**config.mk**
```make
export PLATFORM = ihp-sg13g2
export DESIGN_NAME = bias_stream_loader
export DESIGN_NICKNAME = d
export VERILOG_FILES = /design/src/rtl/npu_pkg.sv /design/src/rtl/bias_word_fifo.sv /design/src/rtl/bias_stream_loader.sv
export SDC_FILE = /design/constraint.sdc
export NUM_CORES = 1
export LEC_CHECK = 0
export ABC_AREA = 0
export BUFFER_PORTS_ARGS = -buffer_cell sg13g2_buf_2
export CAP_MARGIN = 30
export CORE_ASPECT_RATIO = 0.7
export CORE_MARGIN = 20
export CORE_UTILIZATION = 53
export DETAILED_ROUTE_END_ITERATION = 7
export MAX_ROUTING_LAYER = Metal4
export PLACE_DENSITY = 0.78
export SLEW_MARGIN = 20
export SYNTH_ARGS = -nofsm -noshare
export SYNTH_HDL_FRONTEND = slang
export SYNTH_HIERARCHICAL = 1
export SYNTH_SLANG_ARGS = --single-unit
```
**constraint.sdc**
```tcl
create_clock -name clk -period 6.4 [get_ports clk]
set_clock_uncertainty 0.2 [all_clocks]
set_input_delay 1.28 -clock clk [delete_from_list [all_inputs] [get_ports clk]]
set_output_delay 1.28 -clock clk [all_outputs]
set_load 0.01 [all_outputs]
```
**src/rtl/npu_pkg.sv**
```systemverilog
// Shared types and constants for the NPU bias-load path.
package npu_pkg;

    // Bias loader control states
    typedef enum logic [1:0] {
        BL_IDLE     = 2'd0,
        BL_CLEAR    = 2'd1,
        BL_STREAM   = 2'd2,
        BL_WAIT_ACK = 2'd3
    } bias_ldr_state_e;

    // Largest bias table the loader accepts; channel counts fit in 9 bits
    localparam int unsigned BIAS_LDR_MAX_CH = 511;
    localparam int unsigned BIAS_LDR_CH_W   = 9;

    // Number of memory words needed to hold n biases packed bpw to a word
    function automatic logic [BIAS_LDR_CH_W-1:0] bias_ldr_words(
        input logic [BIAS_LDR_CH_W-1:0] n,
        input int unsigned              bpw
    );
        int unsigned w;
        w = (32'(n) + bpw - 32'd1) / bpw;
        return w[BIAS_LDR_CH_W-1:0];
    endfunction

endpackage

```
**src/rtl/bias_word_fifo.sv**
```systemverilog
// Small synchronous FIFO holding returned memory words until they are unpacked.
// Head data is read straight from storage so the unpacker sees it the cycle
// after the push.
module bias_word_fifo #(
    parameter int unsigned DEPTH = 4,
    parameter int unsigned WIDTH = 64
) (
    input  logic                         clk,
    input  logic                         rst,
    input  logic                         push,
    input  logic [WIDTH-1:0]             push_data,
    input  logic                         pop,
    output logic [WIDTH-1:0]             head_data,
    output logic [$clog2(DEPTH+1)-1:0]   count
);

    localparam int unsigned PTR_W = (DEPTH > 1) ? $clog2(DEPTH) : 1;
    localparam int unsigned CNT_W = $clog2(DEPTH + 1);
    localparam logic [PTR_W-1:0] PTR_LAST = PTR_W'(DEPTH - 1);
    localparam logic [CNT_W-1:0] CNT_FULL = CNT_W'(DEPTH);

    logic [WIDTH-1:0] mem_q [DEPTH];
    logic [WIDTH-1:0] mem_d [DEPTH];
    logic [PTR_W-1:0] wr_ptr_q, wr_ptr_d;
    logic [PTR_W-1:0] rd_ptr_q, rd_ptr_d;
    logic [CNT_W-1:0] count_q, count_d;
    logic             push_ok_s;
    logic             pop_ok_s;

    // Pointer increment with wrap for any depth
    function automatic logic [PTR_W-1:0] ptr_inc(input logic [PTR_W-1:0] p);
        logic [PTR_W-1:0] r;
        if (p == PTR_LAST) begin
            r = '0;
        end else begin
            r = p + PTR_W'(1);
        end
        return r;
    endfunction

    assign head_data = mem_q[rd_ptr_q];
    assign count     = count_q;

    // Guarded push/pop and next-state for storage, pointers and count
    always_comb begin
        push_ok_s = push && (count_q != CNT_FULL);
        pop_ok_s  = pop && (count_q != '0);
        mem_d     = mem_q;
        wr_ptr_d  = wr_ptr_q;
        rd_ptr_d  = rd_ptr_q;
        count_d   = count_q;
        if (push_ok_s) begin
            mem_d[wr_ptr_q] = push_data;
            wr_ptr_d        = ptr_inc(wr_ptr_q);
        end else begin
            wr_ptr_d = wr_ptr_q;
        end
        if (pop_ok_s) begin
            rd_ptr_d = ptr_inc(rd_ptr_q);
        end else begin
            rd_ptr_d = rd_ptr_q;
        end
        if (push_ok_s && !pop_ok_s) begin
            count_d = count_q + CNT_W'(1);
        end else if (!push_ok_s && pop_ok_s) begin
            count_d = count_q - CNT_W'(1);
        end else begin
            count_d = count_q;
        end
    end

    // FIFO state registers
    always_ff @(posedge clk or posedge rst) begin
        if (rst) begin
            for (int i = 0; i < int'(DEPTH); i++) begin
                mem_q[i] <= '0;
            end
            wr_ptr_q <= '0;
            rd_ptr_q <= '0;
            count_q  <= '0;
        end else begin
            mem_q    <= mem_d;
            wr_ptr_q <= wr_ptr_d;
            rd_ptr_q <= rd_ptr_d;
            count_q  <= count_d;
        end
    end

endmodule

```
**src/rtl/bias_stream_loader.sv**
```systemverilog
// Fetches a packed bias table from memory and streams it to the bias-add unit:
// one clear pulse, then one bias per cycle, then waits for the consumer ack.
// Reads are credit limited so returned words always fit in the word FIFO.
module bias_stream_loader
    import npu_pkg::*;
#(
    parameter int unsigned ADDR_WIDTH      = 32,
    parameter int unsigned MEM_WIDTH       = 64,
    parameter int unsigned BIAS_WIDTH      = 32,
    parameter int unsigned MAX_OUTSTANDING = 4,
    parameter int unsigned ACK_TIMEOUT     = 16
) (
    input  logic                   clk,
    input  logic                   rst,
    input  logic                   start,
    input  logic [ADDR_WIDTH-1:0]  base_addr,
    input  logic [8:0]             num_channels,
    output logic                   busy,
    output logic                   done,
    output logic                   error,
    output logic                   mem_req,
    output logic [ADDR_WIDTH-1:0]  mem_addr,
    input  logic                   mem_gnt,
    input  logic                   mem_rvalid,
    input  logic [MEM_WIDTH-1:0]   mem_rdata,
    output logic                   load_bias,
    output logic                   bias_valid,
    output logic [BIAS_WIDTH-1:0]  bias_out,
    input  logic                   bias_loaded
);

    localparam int unsigned BPW    = MEM_WIDTH / BIAS_WIDTH;
    localparam int unsigned LANE_W = (BPW > 1) ? $clog2(BPW) : 1;
    localparam int unsigned OCC_W  = $clog2(MAX_OUTSTANDING + 1);
    localparam int unsigned TMR_W  = $clog2(ACK_TIMEOUT + 1);

    localparam logic [ADDR_WIDTH-1:0] ADDR_STEP = ADDR_WIDTH'(MEM_WIDTH / 8);
    localparam logic [LANE_W-1:0]     LAST_LANE = LANE_W'(BPW - 1);
    localparam logic [OCC_W-1:0]      OCC_MAX   = OCC_W'(MAX_OUTSTANDING);
    localparam logic [TMR_W-1:0]      TMR_LAST  = TMR_W'(ACK_TIMEOUT - 1);

    localparam logic [1:0] S_IDLE     = 2'(BL_IDLE);
    localparam logic [1:0] S_CLEAR    = 2'(BL_CLEAR);
    localparam logic [1:0] S_STREAM   = 2'(BL_STREAM);
    localparam logic [1:0] S_WAIT_ACK = 2'(BL_WAIT_ACK);

    logic [1:0]            state_q, state_d;
    logic                  busy_q, busy_d;
    logic                  done_q, done_d;
    logic                  error_q, error_d;
    logic                  load_bias_q, load_bias_d;
    logic                  bias_valid_q, bias_valid_d;
    logic [BIAS_WIDTH-1:0] bias_out_q, bias_out_d;
    logic                  mem_req_q, mem_req_d;
    logic [ADDR_WIDTH-1:0] mem_addr_q, mem_addr_d;
    logic [8:0]            beats_left_q, beats_left_d;
    logic [8:0]            words_left_q, words_left_d;
    logic [LANE_W-1:0]     lane_q, lane_d;
    logic [TMR_W-1:0]      ack_timer_q, ack_timer_d;
    // reads granted but not yet returned
    logic [OCC_W-1:0]      outstanding_q, outstanding_d;
    // reads granted and not yet fully unpacked (outstanding + FIFO words)
    logic [OCC_W-1:0]      occ_q, occ_d;

    logic                  gnt_fire_s;
    logic                  push_s;
    logic                  emit_s;
    logic                  pop_s;
    logic [MEM_WIDTH-1:0]  fifo_head_s;
    logic [OCC_W-1:0]      fifo_count_s;
    logic [BIAS_WIDTH-1:0] lanes_s [BPW];

    bias_word_fifo #(
        .DEPTH (MAX_OUTSTANDING),
        .WIDTH (MEM_WIDTH)
    ) u_word_fifo (
        .clk       (clk),
        .rst       (rst),
        .push      (push_s),
        .push_data (mem_rdata),
        .pop       (pop_s),
        .head_data (fifo_head_s),
        .count     (fifo_count_s)
    );

    for (genvar g = 0; g < int'(BPW); g++) begin : g_lane
        assign lanes_s[g] = fifo_head_s[g*BIAS_WIDTH +: BIAS_WIDTH];
    end

    assign busy       = busy_q;
    assign done       = done_q;
    assign error      = error_q;
    assign mem_req    = mem_req_q;
    assign mem_addr   = mem_addr_q;
    assign load_bias  = load_bias_q;
    assign bias_valid = bias_valid_q;
    assign bias_out   = bias_out_q;

    // Handshake events: grant, accepted return data, lane emission and word pop
    always_comb begin
        gnt_fire_s = mem_req_q && mem_gnt;
        // Returns with nothing outstanding belong to requests cut off by reset
        push_s     = mem_rvalid && (outstanding_q != '0) && (state_q != S_IDLE);
        emit_s     = (state_q == S_STREAM) && (fifo_count_s != '0) && (beats_left_q != 9'd0);
        // A word is done after its last lane, or early when the table ends mid-word
        pop_s      = emit_s && ((lane_q == LAST_LANE) || (beats_left_q == 9'd1));
    end

    // FSM, request/credit bookkeeping and registered output values
    always_comb begin
        state_d       = state_q;
        busy_d        = busy_q;
        done_d        = 1'b0;
        error_d       = 1'b0;
        load_bias_d   = 1'b0;
        bias_valid_d  = 1'b0;
        bias_out_d    = bias_out_q;
        mem_req_d     = 1'b0;
        mem_addr_d    = mem_addr_q;
        beats_left_d  = beats_left_q;
        words_left_d  = words_left_q;
        lane_d        = lane_q;
        ack_timer_d   = ack_timer_q;
        outstanding_d = outstanding_q;
        occ_d         = occ_q;

        if (gnt_fire_s && !push_s) begin
            outstanding_d = outstanding_q + OCC_W'(1);
        end else if (!gnt_fire_s && push_s) begin
            outstanding_d = outstanding_q - OCC_W'(1);
        end else begin
            outstanding_d = outstanding_q;
        end

        if (gnt_fire_s && !pop_s) begin
            occ_d = occ_q + OCC_W'(1);
        end else if (!gnt_fire_s && pop_s) begin
            occ_d = occ_q - OCC_W'(1);
        end else begin
            occ_d = occ_q;
        end

        // Address only advances once the current request is accepted
        if (gnt_fire_s) begin
            mem_addr_d   = mem_addr_q + ADDR_STEP;
            words_left_d = words_left_q - 9'd1;
        end else begin
            mem_addr_d   = mem_addr_q;
            words_left_d = words_left_q;
        end

        if (emit_s) begin
            bias_valid_d = 1'b1;
            bias_out_d   = lanes_s[lane_q];
            beats_left_d = beats_left_q - 9'd1;
            if (pop_s) begin
                lane_d = '0;
            end else begin
                lane_d = lane_q + LANE_W'(1);
            end
        end else begin
            bias_out_d = bias_out_q;
        end

        case (state_q)
            S_IDLE: begin
                if (start) begin
                    if (num_channels == 9'd0) begin
                        error_d = 1'b1;
                    end else begin
                        state_d      = S_CLEAR;
                        busy_d       = 1'b1;
                        load_bias_d  = 1'b1;
                        mem_addr_d   = base_addr;
                        beats_left_d = num_channels;
                        words_left_d = bias_ldr_words(num_channels, BPW);
                        lane_d       = '0;
                        ack_timer_d  = '0;
                    end
                end else begin
                    state_d = S_IDLE;
                end
            end
            S_CLEAR: begin
                state_d = S_STREAM;
            end
            S_STREAM: begin
                if (emit_s && (beats_left_q == 9'd1)) begin
                    state_d     = S_WAIT_ACK;
                    ack_timer_d = '0;
                end else begin
                    state_d = S_STREAM;
                end
            end
            S_WAIT_ACK: begin
                if (bias_loaded) begin
                    done_d  = 1'b1;
                    busy_d  = 1'b0;
                    state_d = S_IDLE;
                end else if (ack_timer_q == TMR_LAST) begin
                    error_d = 1'b1;
                    busy_d  = 1'b0;
                    state_d = S_IDLE;
                end else begin
                    ack_timer_d = ack_timer_q + TMR_W'(1);
                end
            end
            default: begin
                state_d = S_IDLE;
                busy_d  = 1'b0;
            end
        endcase

        // An unaccepted request is held; a new one needs work left and a free credit
        if (mem_req_q && !mem_gnt) begin
            mem_req_d = (state_d == S_STREAM);
        end else begin
            mem_req_d = (state_d == S_STREAM) && (words_left_d != 9'd0) && (occ_d < OCC_MAX);
        end
    end

    // Control and output registers
    always_ff @(posedge clk or posedge rst) begin
        if (rst) begin
            state_q       <= S_IDLE;
            busy_q        <= 1'b0;
            done_q        <= 1'b0;
            error_q       <= 1'b0;
            load_bias_q   <= 1'b0;
            bias_valid_q  <= 1'b0;
            bias_out_q    <= '0;
            mem_req_q     <= 1'b0;
            mem_addr_q    <= '0;
            beats_left_q  <= 9'd0;
            words_left_q  <= 9'd0;
            lane_q        <= '0;
            ack_timer_q   <= '0;
            outstanding_q <= '0;
            occ_q         <= '0;
        end else begin
            state_q       <= state_d;
            busy_q        <= busy_d;
            done_q        <= done_d;
            error_q       <= error_d;
            load_bias_q   <= load_bias_d;
            bias_valid_q  <= bias_valid_d;
            bias_out_q    <= bias_out_d;
            mem_req_q     <= mem_req_d;
            mem_addr_q    <= mem_addr_d;
            beats_left_q  <= beats_left_d;
            words_left_q  <= words_left_d;
            lane_q        <= lane_d;
            ack_timer_q   <= ack_timer_d;
            outstanding_q <= outstanding_d;
            occ_q         <= occ_d;
        end
    end

endmodule

```
==> run_results.csv, run 1 <==
group,metric,value,unit
floorplan,dieArea,81600,um^2
logic_synthesis,yosysSeqAreaShare,0.561,
worst_hold_path,min_delay_path_depth,2,
final_layout,layout-drive-gt1-share,0.161,
sta,drv_fanout,0,
routing,avgViaCountPerCell,6.85,
critical_path,worstSetupEndpointType,"register",
routing,dr.pass1.iters,4,
critical_path,start_kind,"input pin",
cts,cts_setup_buffers,0,
routing,drtIter0Drc,423,
cts,htreeDepth,3,
routing,wl_per_cell,35.1,um
cts,cts.sinks,365,
cts,cts_inserted_buffers,55,
pwr,combPwrFrac,0.266,
floorplan,die_w,333,um
cts,cts_resized,0,
logic_synthesis,syn_nets,1400,
grt,grt-busiest-layer,"Metal2",
worst_hold_path,min_from,"bias_out[24]$_DFFE_PP0P_",
pwr,peakVddDrop,3360,uV
routing,drcViolationCount,0,
logic_synthesis,syn_area,31800,um^2
sta,maxSlewViolCount,0,
logic_synthesis,yosysUniqueCellTypes,40,
routing,ant_nets,0,
critical_path,worst_ep_arrival_time,3.26,ns
floorplan,fp.dieH,245,um
sta,setup_viol,0,
grt,metal2_usage,0.202,
final_layout,postLayoutCoreUtil,0.603,
cts,cts_buffer_depth,3,
critical_path,worst_ep_required_time,6.35,ns
worst_hold_path,hp-class,"reg -> reg",
pwr,intPower,7.42,mW
critical_path,r2r_end,"u_word_fifo/mem_q[172]$_DFFE_PP0P_",
critical_path,cp_max_fo,8,
sta,final.min_clock_period,3.32,ns
final_layout,fin_nets,1705,
routing,wl_metal3,26.6,mm
logic_synthesis,syn_avg_cell_area,24.7,um^2
sta,finalCritPeriodShare,0.518,
floorplan,core,58700,um^2
final_layout,syn2layout_area_growth,11.1,%
routing,via_count,10900,
grt,gr-total-overflow,0,
cts,cts_tree,"done",
pwr,net-switching-power,2.20,mW
critical_path,crit_type,"in -> reg",
routing,wl,56.0,mm
critical_path,crit_start,"mem_rvalid",
place,io_buffers,180,
grt,antenna_found_initial,0,
place,hpwlAfterDp,42.8,mm
logic_synthesis,syn_inst,1289,
grt,gr-usage-metal3,0.152,
place,gp_congestion,0.627,
pwr,p_clk_frac,0.204,
final_layout,diodes,0,
pwr,cellPowerDensity,272,nW/um^2
critical_path,r2r-start,"state_q[0]$_DFF_PP0_",
sta,hold_viol,0,
sta,fmax,301,MHz
routing,drt-metal2-wl,28.9,mm
grt,grt_max_degree,9,
floorplan,pin_count,181,
critical_path,r2r_slack,3.81,ns
floorplan,start_util,0.543,
logic_synthesis,yosys_warnings,4,
floorplan,nWellTaps,0,
pwr,leakagePower,1730,nW
sta,rsz0062_at_grt,"false",
status,status,"complete, no violations",
pwr,p_seq_frac,0.530,
grt,first_global_vias,11900,
floorplan,fp-row-count,53,
critical_path,reg2reg_depth,9,
sta,slew_headroom,0.820,
cts,clk_latency,0.27,ns
flow_run,cap_viol_max_count,0,
grt,grt_usage,0.121,
routing,wl_metal4,516,um
logic_synthesis,synth-seq-cells,365,
sta,tightest_slew,0.451,ns
cts,root_buffer,"buf_16",
cts,postCtsHoldBufs,0,
cts,clk_pin_slew,0.02,ns
worst_hold_path,min_to,"bias_out[24]$_DFFE_PP0P_",
grt,grt_use_metal4,0.000672,
pwr,switching_share,0.229,
sta,tns,0,ns
grt,grt_pass1_wl,86.1,mm
## layer usage
layer,share of wire,up-vias
Metal1,-,5587
Metal2,0.52,5235
Metal3,0.47,98
Metal4,0.0092,0
Metal5,0,-
## power by group through the flow
stage	clock network, mW	registers, mW	logic (mW)
after global routing	2.05	5.18	2.78
after floorplan	0	5.02	2.17
after detailed placement	0	5.11	2.56
after CTS	1.98	5.10	2.58
after global placement	0	5.09	2.50
final	1.96	5.09	2.56
## worst max-delay path by stage
stage	end	slack [ns]	cells after the start
floorplan	u_word_fifo/count[0]$_DFFE_PP0P_	0.27	1
global placement	u_word_fifo/mem_q[140]$_DFFE_PP0P_	2.98	10
detailed placement	u_word_fifo/mem_q[163]$_DFFE_PP0P_	2.87	10
CTS	u_word_fifo/mem_q[163]$_DFFE_PP0P_	3.15	10
global route	u_word_fifo/mem_q[142]$_DFFE_PP0P_	2.94	10
finish	u_word_fifo/mem_q[172]$_DFFE_PP0P_	3.08	10
## cells in the final DEF, fill, tap and decap left out, types with 3 or more instances in the layout
cell type,count
mux2_2,3
nor4_2,3
a22oi_1,10
and3_1,6
xor2_1,32
nand2_2,4
buf_2,180
nand3_1,15
xnor2_1,28
nand3b_1,5
and4_1,8
mux2_1,260
or2_1,4
and2_1,42
nor4_1,10
inv_1,33
mux4_1,64
nor3_2,3
nor2b_1,7
nor2_1,19
buf_1,160
o21ai_1,87
dfrbpq_1,365
nand2_1,87
nand4_1,15
a21o_1,4
nor3_1,12
nand2b_1,12
a21oi_1,48
buf_16,57
## critical path, stage by stage
cell and delay (ns):
buf_2 0.06, o21ai_1 0.10, nor2_1 0.32, nand2_2 0.11, a21oi_2 0.11, nor2b_2 0.27, buf_1 0.28, buf_1 0.23
buf_1 0.28, mux2_1 0.22
## kinds of logic after synthesis
logic type	count (synthesis)	synth area share
buf+inv	125	0.0646
xor+xnor	60	0.0273
mux	327	0.227
simple gates	260	0.0752
compound gates	152	0.0448
flops	365	0.561
## cells in the mapped netlist (all sizes together)
cell type,number,area (um^2)
nor4,13,174
nand2b,12,109
xnor2,28,406
a221oi,2,29.0
nor2,20,149
nand4,15,163
o21ai,87,789
or3,1,12.7
dfrbpq,365,17900
or2,4,36.3
a21oi,49,450
nand2,91,675
nand3,15,136
xor2,32,464
inv,33,180
and2,43,392
a21o,4,50.8
mux4,64,2440
a22oi,10,108
nor2b,9,88.9
nor3,15,158
mux2,263,4780
and3,6,76.2
nand3b,5,63.5
buf,92,1880
or4,2,29.0
and4,9,132
## final cells by class
| type | instances | area [um^2] |
|---|---|---|
| inverters | 33 | 180 |
| clock buffers | 58 | 2610 |
| repair buffers | 340 | 2790 |
| multi-input cells | 799 | 11900 |
| flip-flops and latches | 365 | 17900 |
| fillers | 2775 | 23300 |
## metrics by stage
stage	cells	instance area [um^2]	setup WS (ns)	power, mW	hold slack (ns)
floorplan	1289	31800	0.270	7.18	0.0568
global placement	1537	32800	2.98	7.59	0.0688
detailed placement	1537	32800	2.87	7.67	0.0754
CTS	1595	35400	3.15	9.66	0.0824
global route	1595	35400	2.94	10.0	0.0983
finish	1595	35400	3.08	9.62	0.0810
## sequential cells by signal, indices dropped and copies added (netlist names), 2 cells and up
name	flops
u_word_fifo/mem_q	256
bias_out	32
mem_addr	32
beats_left_q	9
words_left_q	9
ack_timer_q	5
occ_q	3
outstanding_q	3
u_word_fifo/count	3
state_q	2
u_word_fifo/rd_ptr_q	2
u_word_fifo/wr_ptr_q	2
(Power assumes the default switching activity.)
==> inputs of run 2 (changes only) <==
--- a/config.mk
+++ b/config.mk
@@ -10,10 +10,10 @@
 export CAP_MARGIN = 30
 export CORE_ASPECT_RATIO = 0.7
 export CORE_MARGIN = 20
-export CORE_UTILIZATION = 53
+export CORE_UTILIZATION = 59
 export DETAILED_ROUTE_END_ITERATION = 7
 export MAX_ROUTING_LAYER = Metal4
-export PLACE_DENSITY = 0.78
+export PLACE_DENSITY = 0.82
 export SLEW_MARGIN = 20
 export SYNTH_ARGS = -nofsm -noshare
 export SYNTH_HDL_FRONTEND = slang
==> constraint.sdc (replaced) <==
create_clock -name clk -period 3.3 [get_ports clk]
set_clock_uncertainty 0.2 [all_clocks]
set_input_delay 0.66 -clock clk [delete_from_list [all_inputs] [get_ports clk]]
set_output_delay 0.66 -clock clk [all_outputs]
set_load 0.01 [all_outputs]
==> run 2 against run 1 <==
  * Non-clock buffer count grew 12
  * Count of clock-buffer cells in the layout is the same
  * Hold slack lost 0.0036 ns
  * Via count decreased by 0.30%
  * Final area grew 0.44%
  * Core utilization rose by 7.5 points
  * Wire length fell by 0.63%
  * Largest cell class unchanged
==> run_results.csv, run 2 (synthesis results as in run 1) <==
group,metric,value,unit
status,status,"complete, no violations",
final_layout,syn2layout_area_growth,11.6,%
floorplan,fp-row-count,50,
place,dp_cells,1549,
critical_path,slowest_stage,"buf_1",
place,gp_congestion,0.648,
sta,rsz0062_at_grt,"false",
final_layout,final_cell_mix,"365 x dfrbpq_1, 260 x mux2_1, 193 x buf_2",
critical_path,crit_top_cell,"buf_1",
sta,drv_fanout,0,
worst_hold_path,min_delay_path_depth,1,
sta,final.min_clock_period,2.36,ns
routing,dr.pass1.iters,4,
critical_path,worst_ep_arrival_time,2.31,ns
final_layout,finish.instance_area,35500,um^2
grt,antenna_found_initial,0,
final_layout,multiInputGateArea,11900,um^2
final_layout,regArea,17900,um^2
critical_path,start_kind,"input pin",
critical_path,cp.buffers_inverters,3,
cts,cts_resized,0,
place,io_buffers,180,
grt,grt_max_degree,9,
critical_path,crit_type,"in -> reg",
sta,tns,0,ns
routing,ant_nets,0,
critical_path,worstSetupEndpointType,"register",
critical_path,reg2reg_depth,8,
critical_path,cp_max_fo,8,
final_layout,diodes,0,
grt,grt_usage,0.134,
critical_path,worst_ep_required_time,3.25,ns
grt,grt_pass1_wl,86.5,mm
grt,first_global_vias,12100,
final_layout,fin_cells,1607,
cts,cts_buffer_depth,3,
sta,hold_viol,0,
place,placed_cell_area,32900,um^2
routing,via_count,10900,
floorplan,pin_count,181,
flow_run,cap_viol_max_count,0,
cts,cts_setup_buffers,0,
grt,gr-total-overflow,0,
final_layout,fillers,2210,
floorplan,core,52400,um^2
cts,clk_pin_slew,0.02,ns
cts,postCtsHoldBufs,0,
final_layout,layout_commonest_cell,"dfrbpq_1",
routing,wl_per_cell,34.6,um
routing,drtIter0Drc,477,
floorplan,start_util,0.607,
final_layout,postLayoutCoreUtil,0.678,
routing,wl,55.6,mm
final_layout,largest_register,"u_word_fifo/mem_q",
cts,root_buffer,"buf_16",
floorplan,dieArea,74500,um^2
cts,cts_inserted_buffers,55,
final_layout,fin_nets,1717,
routing,avgViaCountPerCell,6.77,
sta,finalCritPeriodShare,0.715,
cts,clk_latency,0.27,ns
critical_path,crit_cells,9,
floorplan,fp.dieH,234,um
sta,maxSlewViolCount,0,
sta,setup_viol,0,
pwr,peakVddDrop,11200,uV
floorplan,nWellTaps,0,
final_layout,largest_reg_flops,256,
pwr,leakagePower,1350,nW
sta,slew_headroom,0.796,
routing,drcViolationCount,0,
sta,fmax,424,MHz
pwr,fin_total_pwr,18.7,mW
cts,htreeDepth,3,
cts,cts.sinks,365,
final_layout,layout-drive-gt1-share,0.171,
critical_path,crit_family,"buffers and inverters",
worst_hold_path,hp-class,"reg -> reg",
pwr,cellPowerDensity,527,nW/um^2
cts,cts_tree,"done",
sta,tightest_slew,0.512,ns
floorplan,die_w,318,um
critical_path,slowest_delay,0.30,ns
place,hpwlAfterDp,42.3,mm
critical_path,worstPathCellList,"buf_2 -> o21ai_1 -> nor2_1 -> nand2_2 -> a21oi_2 -> nor2b_2 -> buf_1 -> buf_1 -> mux2_1",
==> run 2: cell count changes in the layout (fill, tap and decap cells not counted) <==
cell   delta
buf_8     +1
inv_4     +1
buf_4     +3
buf_1     -5
inv_1     -1
buf_2    +13
==> run 2: area by class of cell <==
class	count	area share
Timing Repair Buffer	352	0.0828
Sequential cell	365	0.503
Clock buffer	58	0.0734
Multi-Input combinational cell	799	0.335
Inverter	33	0.00521
==> run 2: layer usage <==
| layer | GRT usage | wire length, um | vias up | part of all wire |
|---|---|---|---|---|
| Metal4 | 0.000521 | 758 | 0 | 0.014 |
| Metal5 | - | 0 | - | 0 |
| Metal3 | 0.163 | 25600 | 138 | 0.46 |
| Metal1 | - | - | 5604 | - |
| Metal2 | 0.231 | 29300 | 5145 | 0.53 |
==> run 2: worst paths after layout <==
path	startpoint	endpoint	slack [ns]
worst max-delay path	mem_rvalid	u_word_fifo/mem_q[163]$_DFFE_PP0P_	0.94
worst min-delay path	ack_timer_q[4]$_DFFE_PP0P_	ack_timer_q[4]$_DFFE_PP0P_	0.08
worst max register to register	beats_left_q[1]$_DFF_PP0_	bias_out[5]$_DFFE_PP0P_	1.07
worst min register to register	ack_timer_q[4]$_DFFE_PP0P_	ack_timer_q[4]$_DFFE_PP0P_	0.08
min in group asynchronous	rst	u_word_fifo/rd_ptr_q[0]$_DFFE_PP0P_	0.52
max in group asynchronous	rst	bias_out[22]$_DFFE_PP0P_	1.58
==> run 2: per-stage QoR <==
step | worst slack (ns) | hold WS, ns
after detailed placement | 0.710 | 0.0700
after global routing | 0.841 | 0.0964
final | 0.942 | 0.0774
after CTS | 1.02 | 0.0774
after global placement | 0.754 | 0.0658
after floorplan | 0.477 | 0.0568
==> run 2: power breakdown <==
| part | internal [mW] | switching (mW) | total [mW] |
|---|---|---|---|
| clock network | 2.53 | 1.27 | 3.80 |
| logic | 2.89 | 2.13 | 5.03 |
| registers | 8.99 | 0.882 | 9.87 |
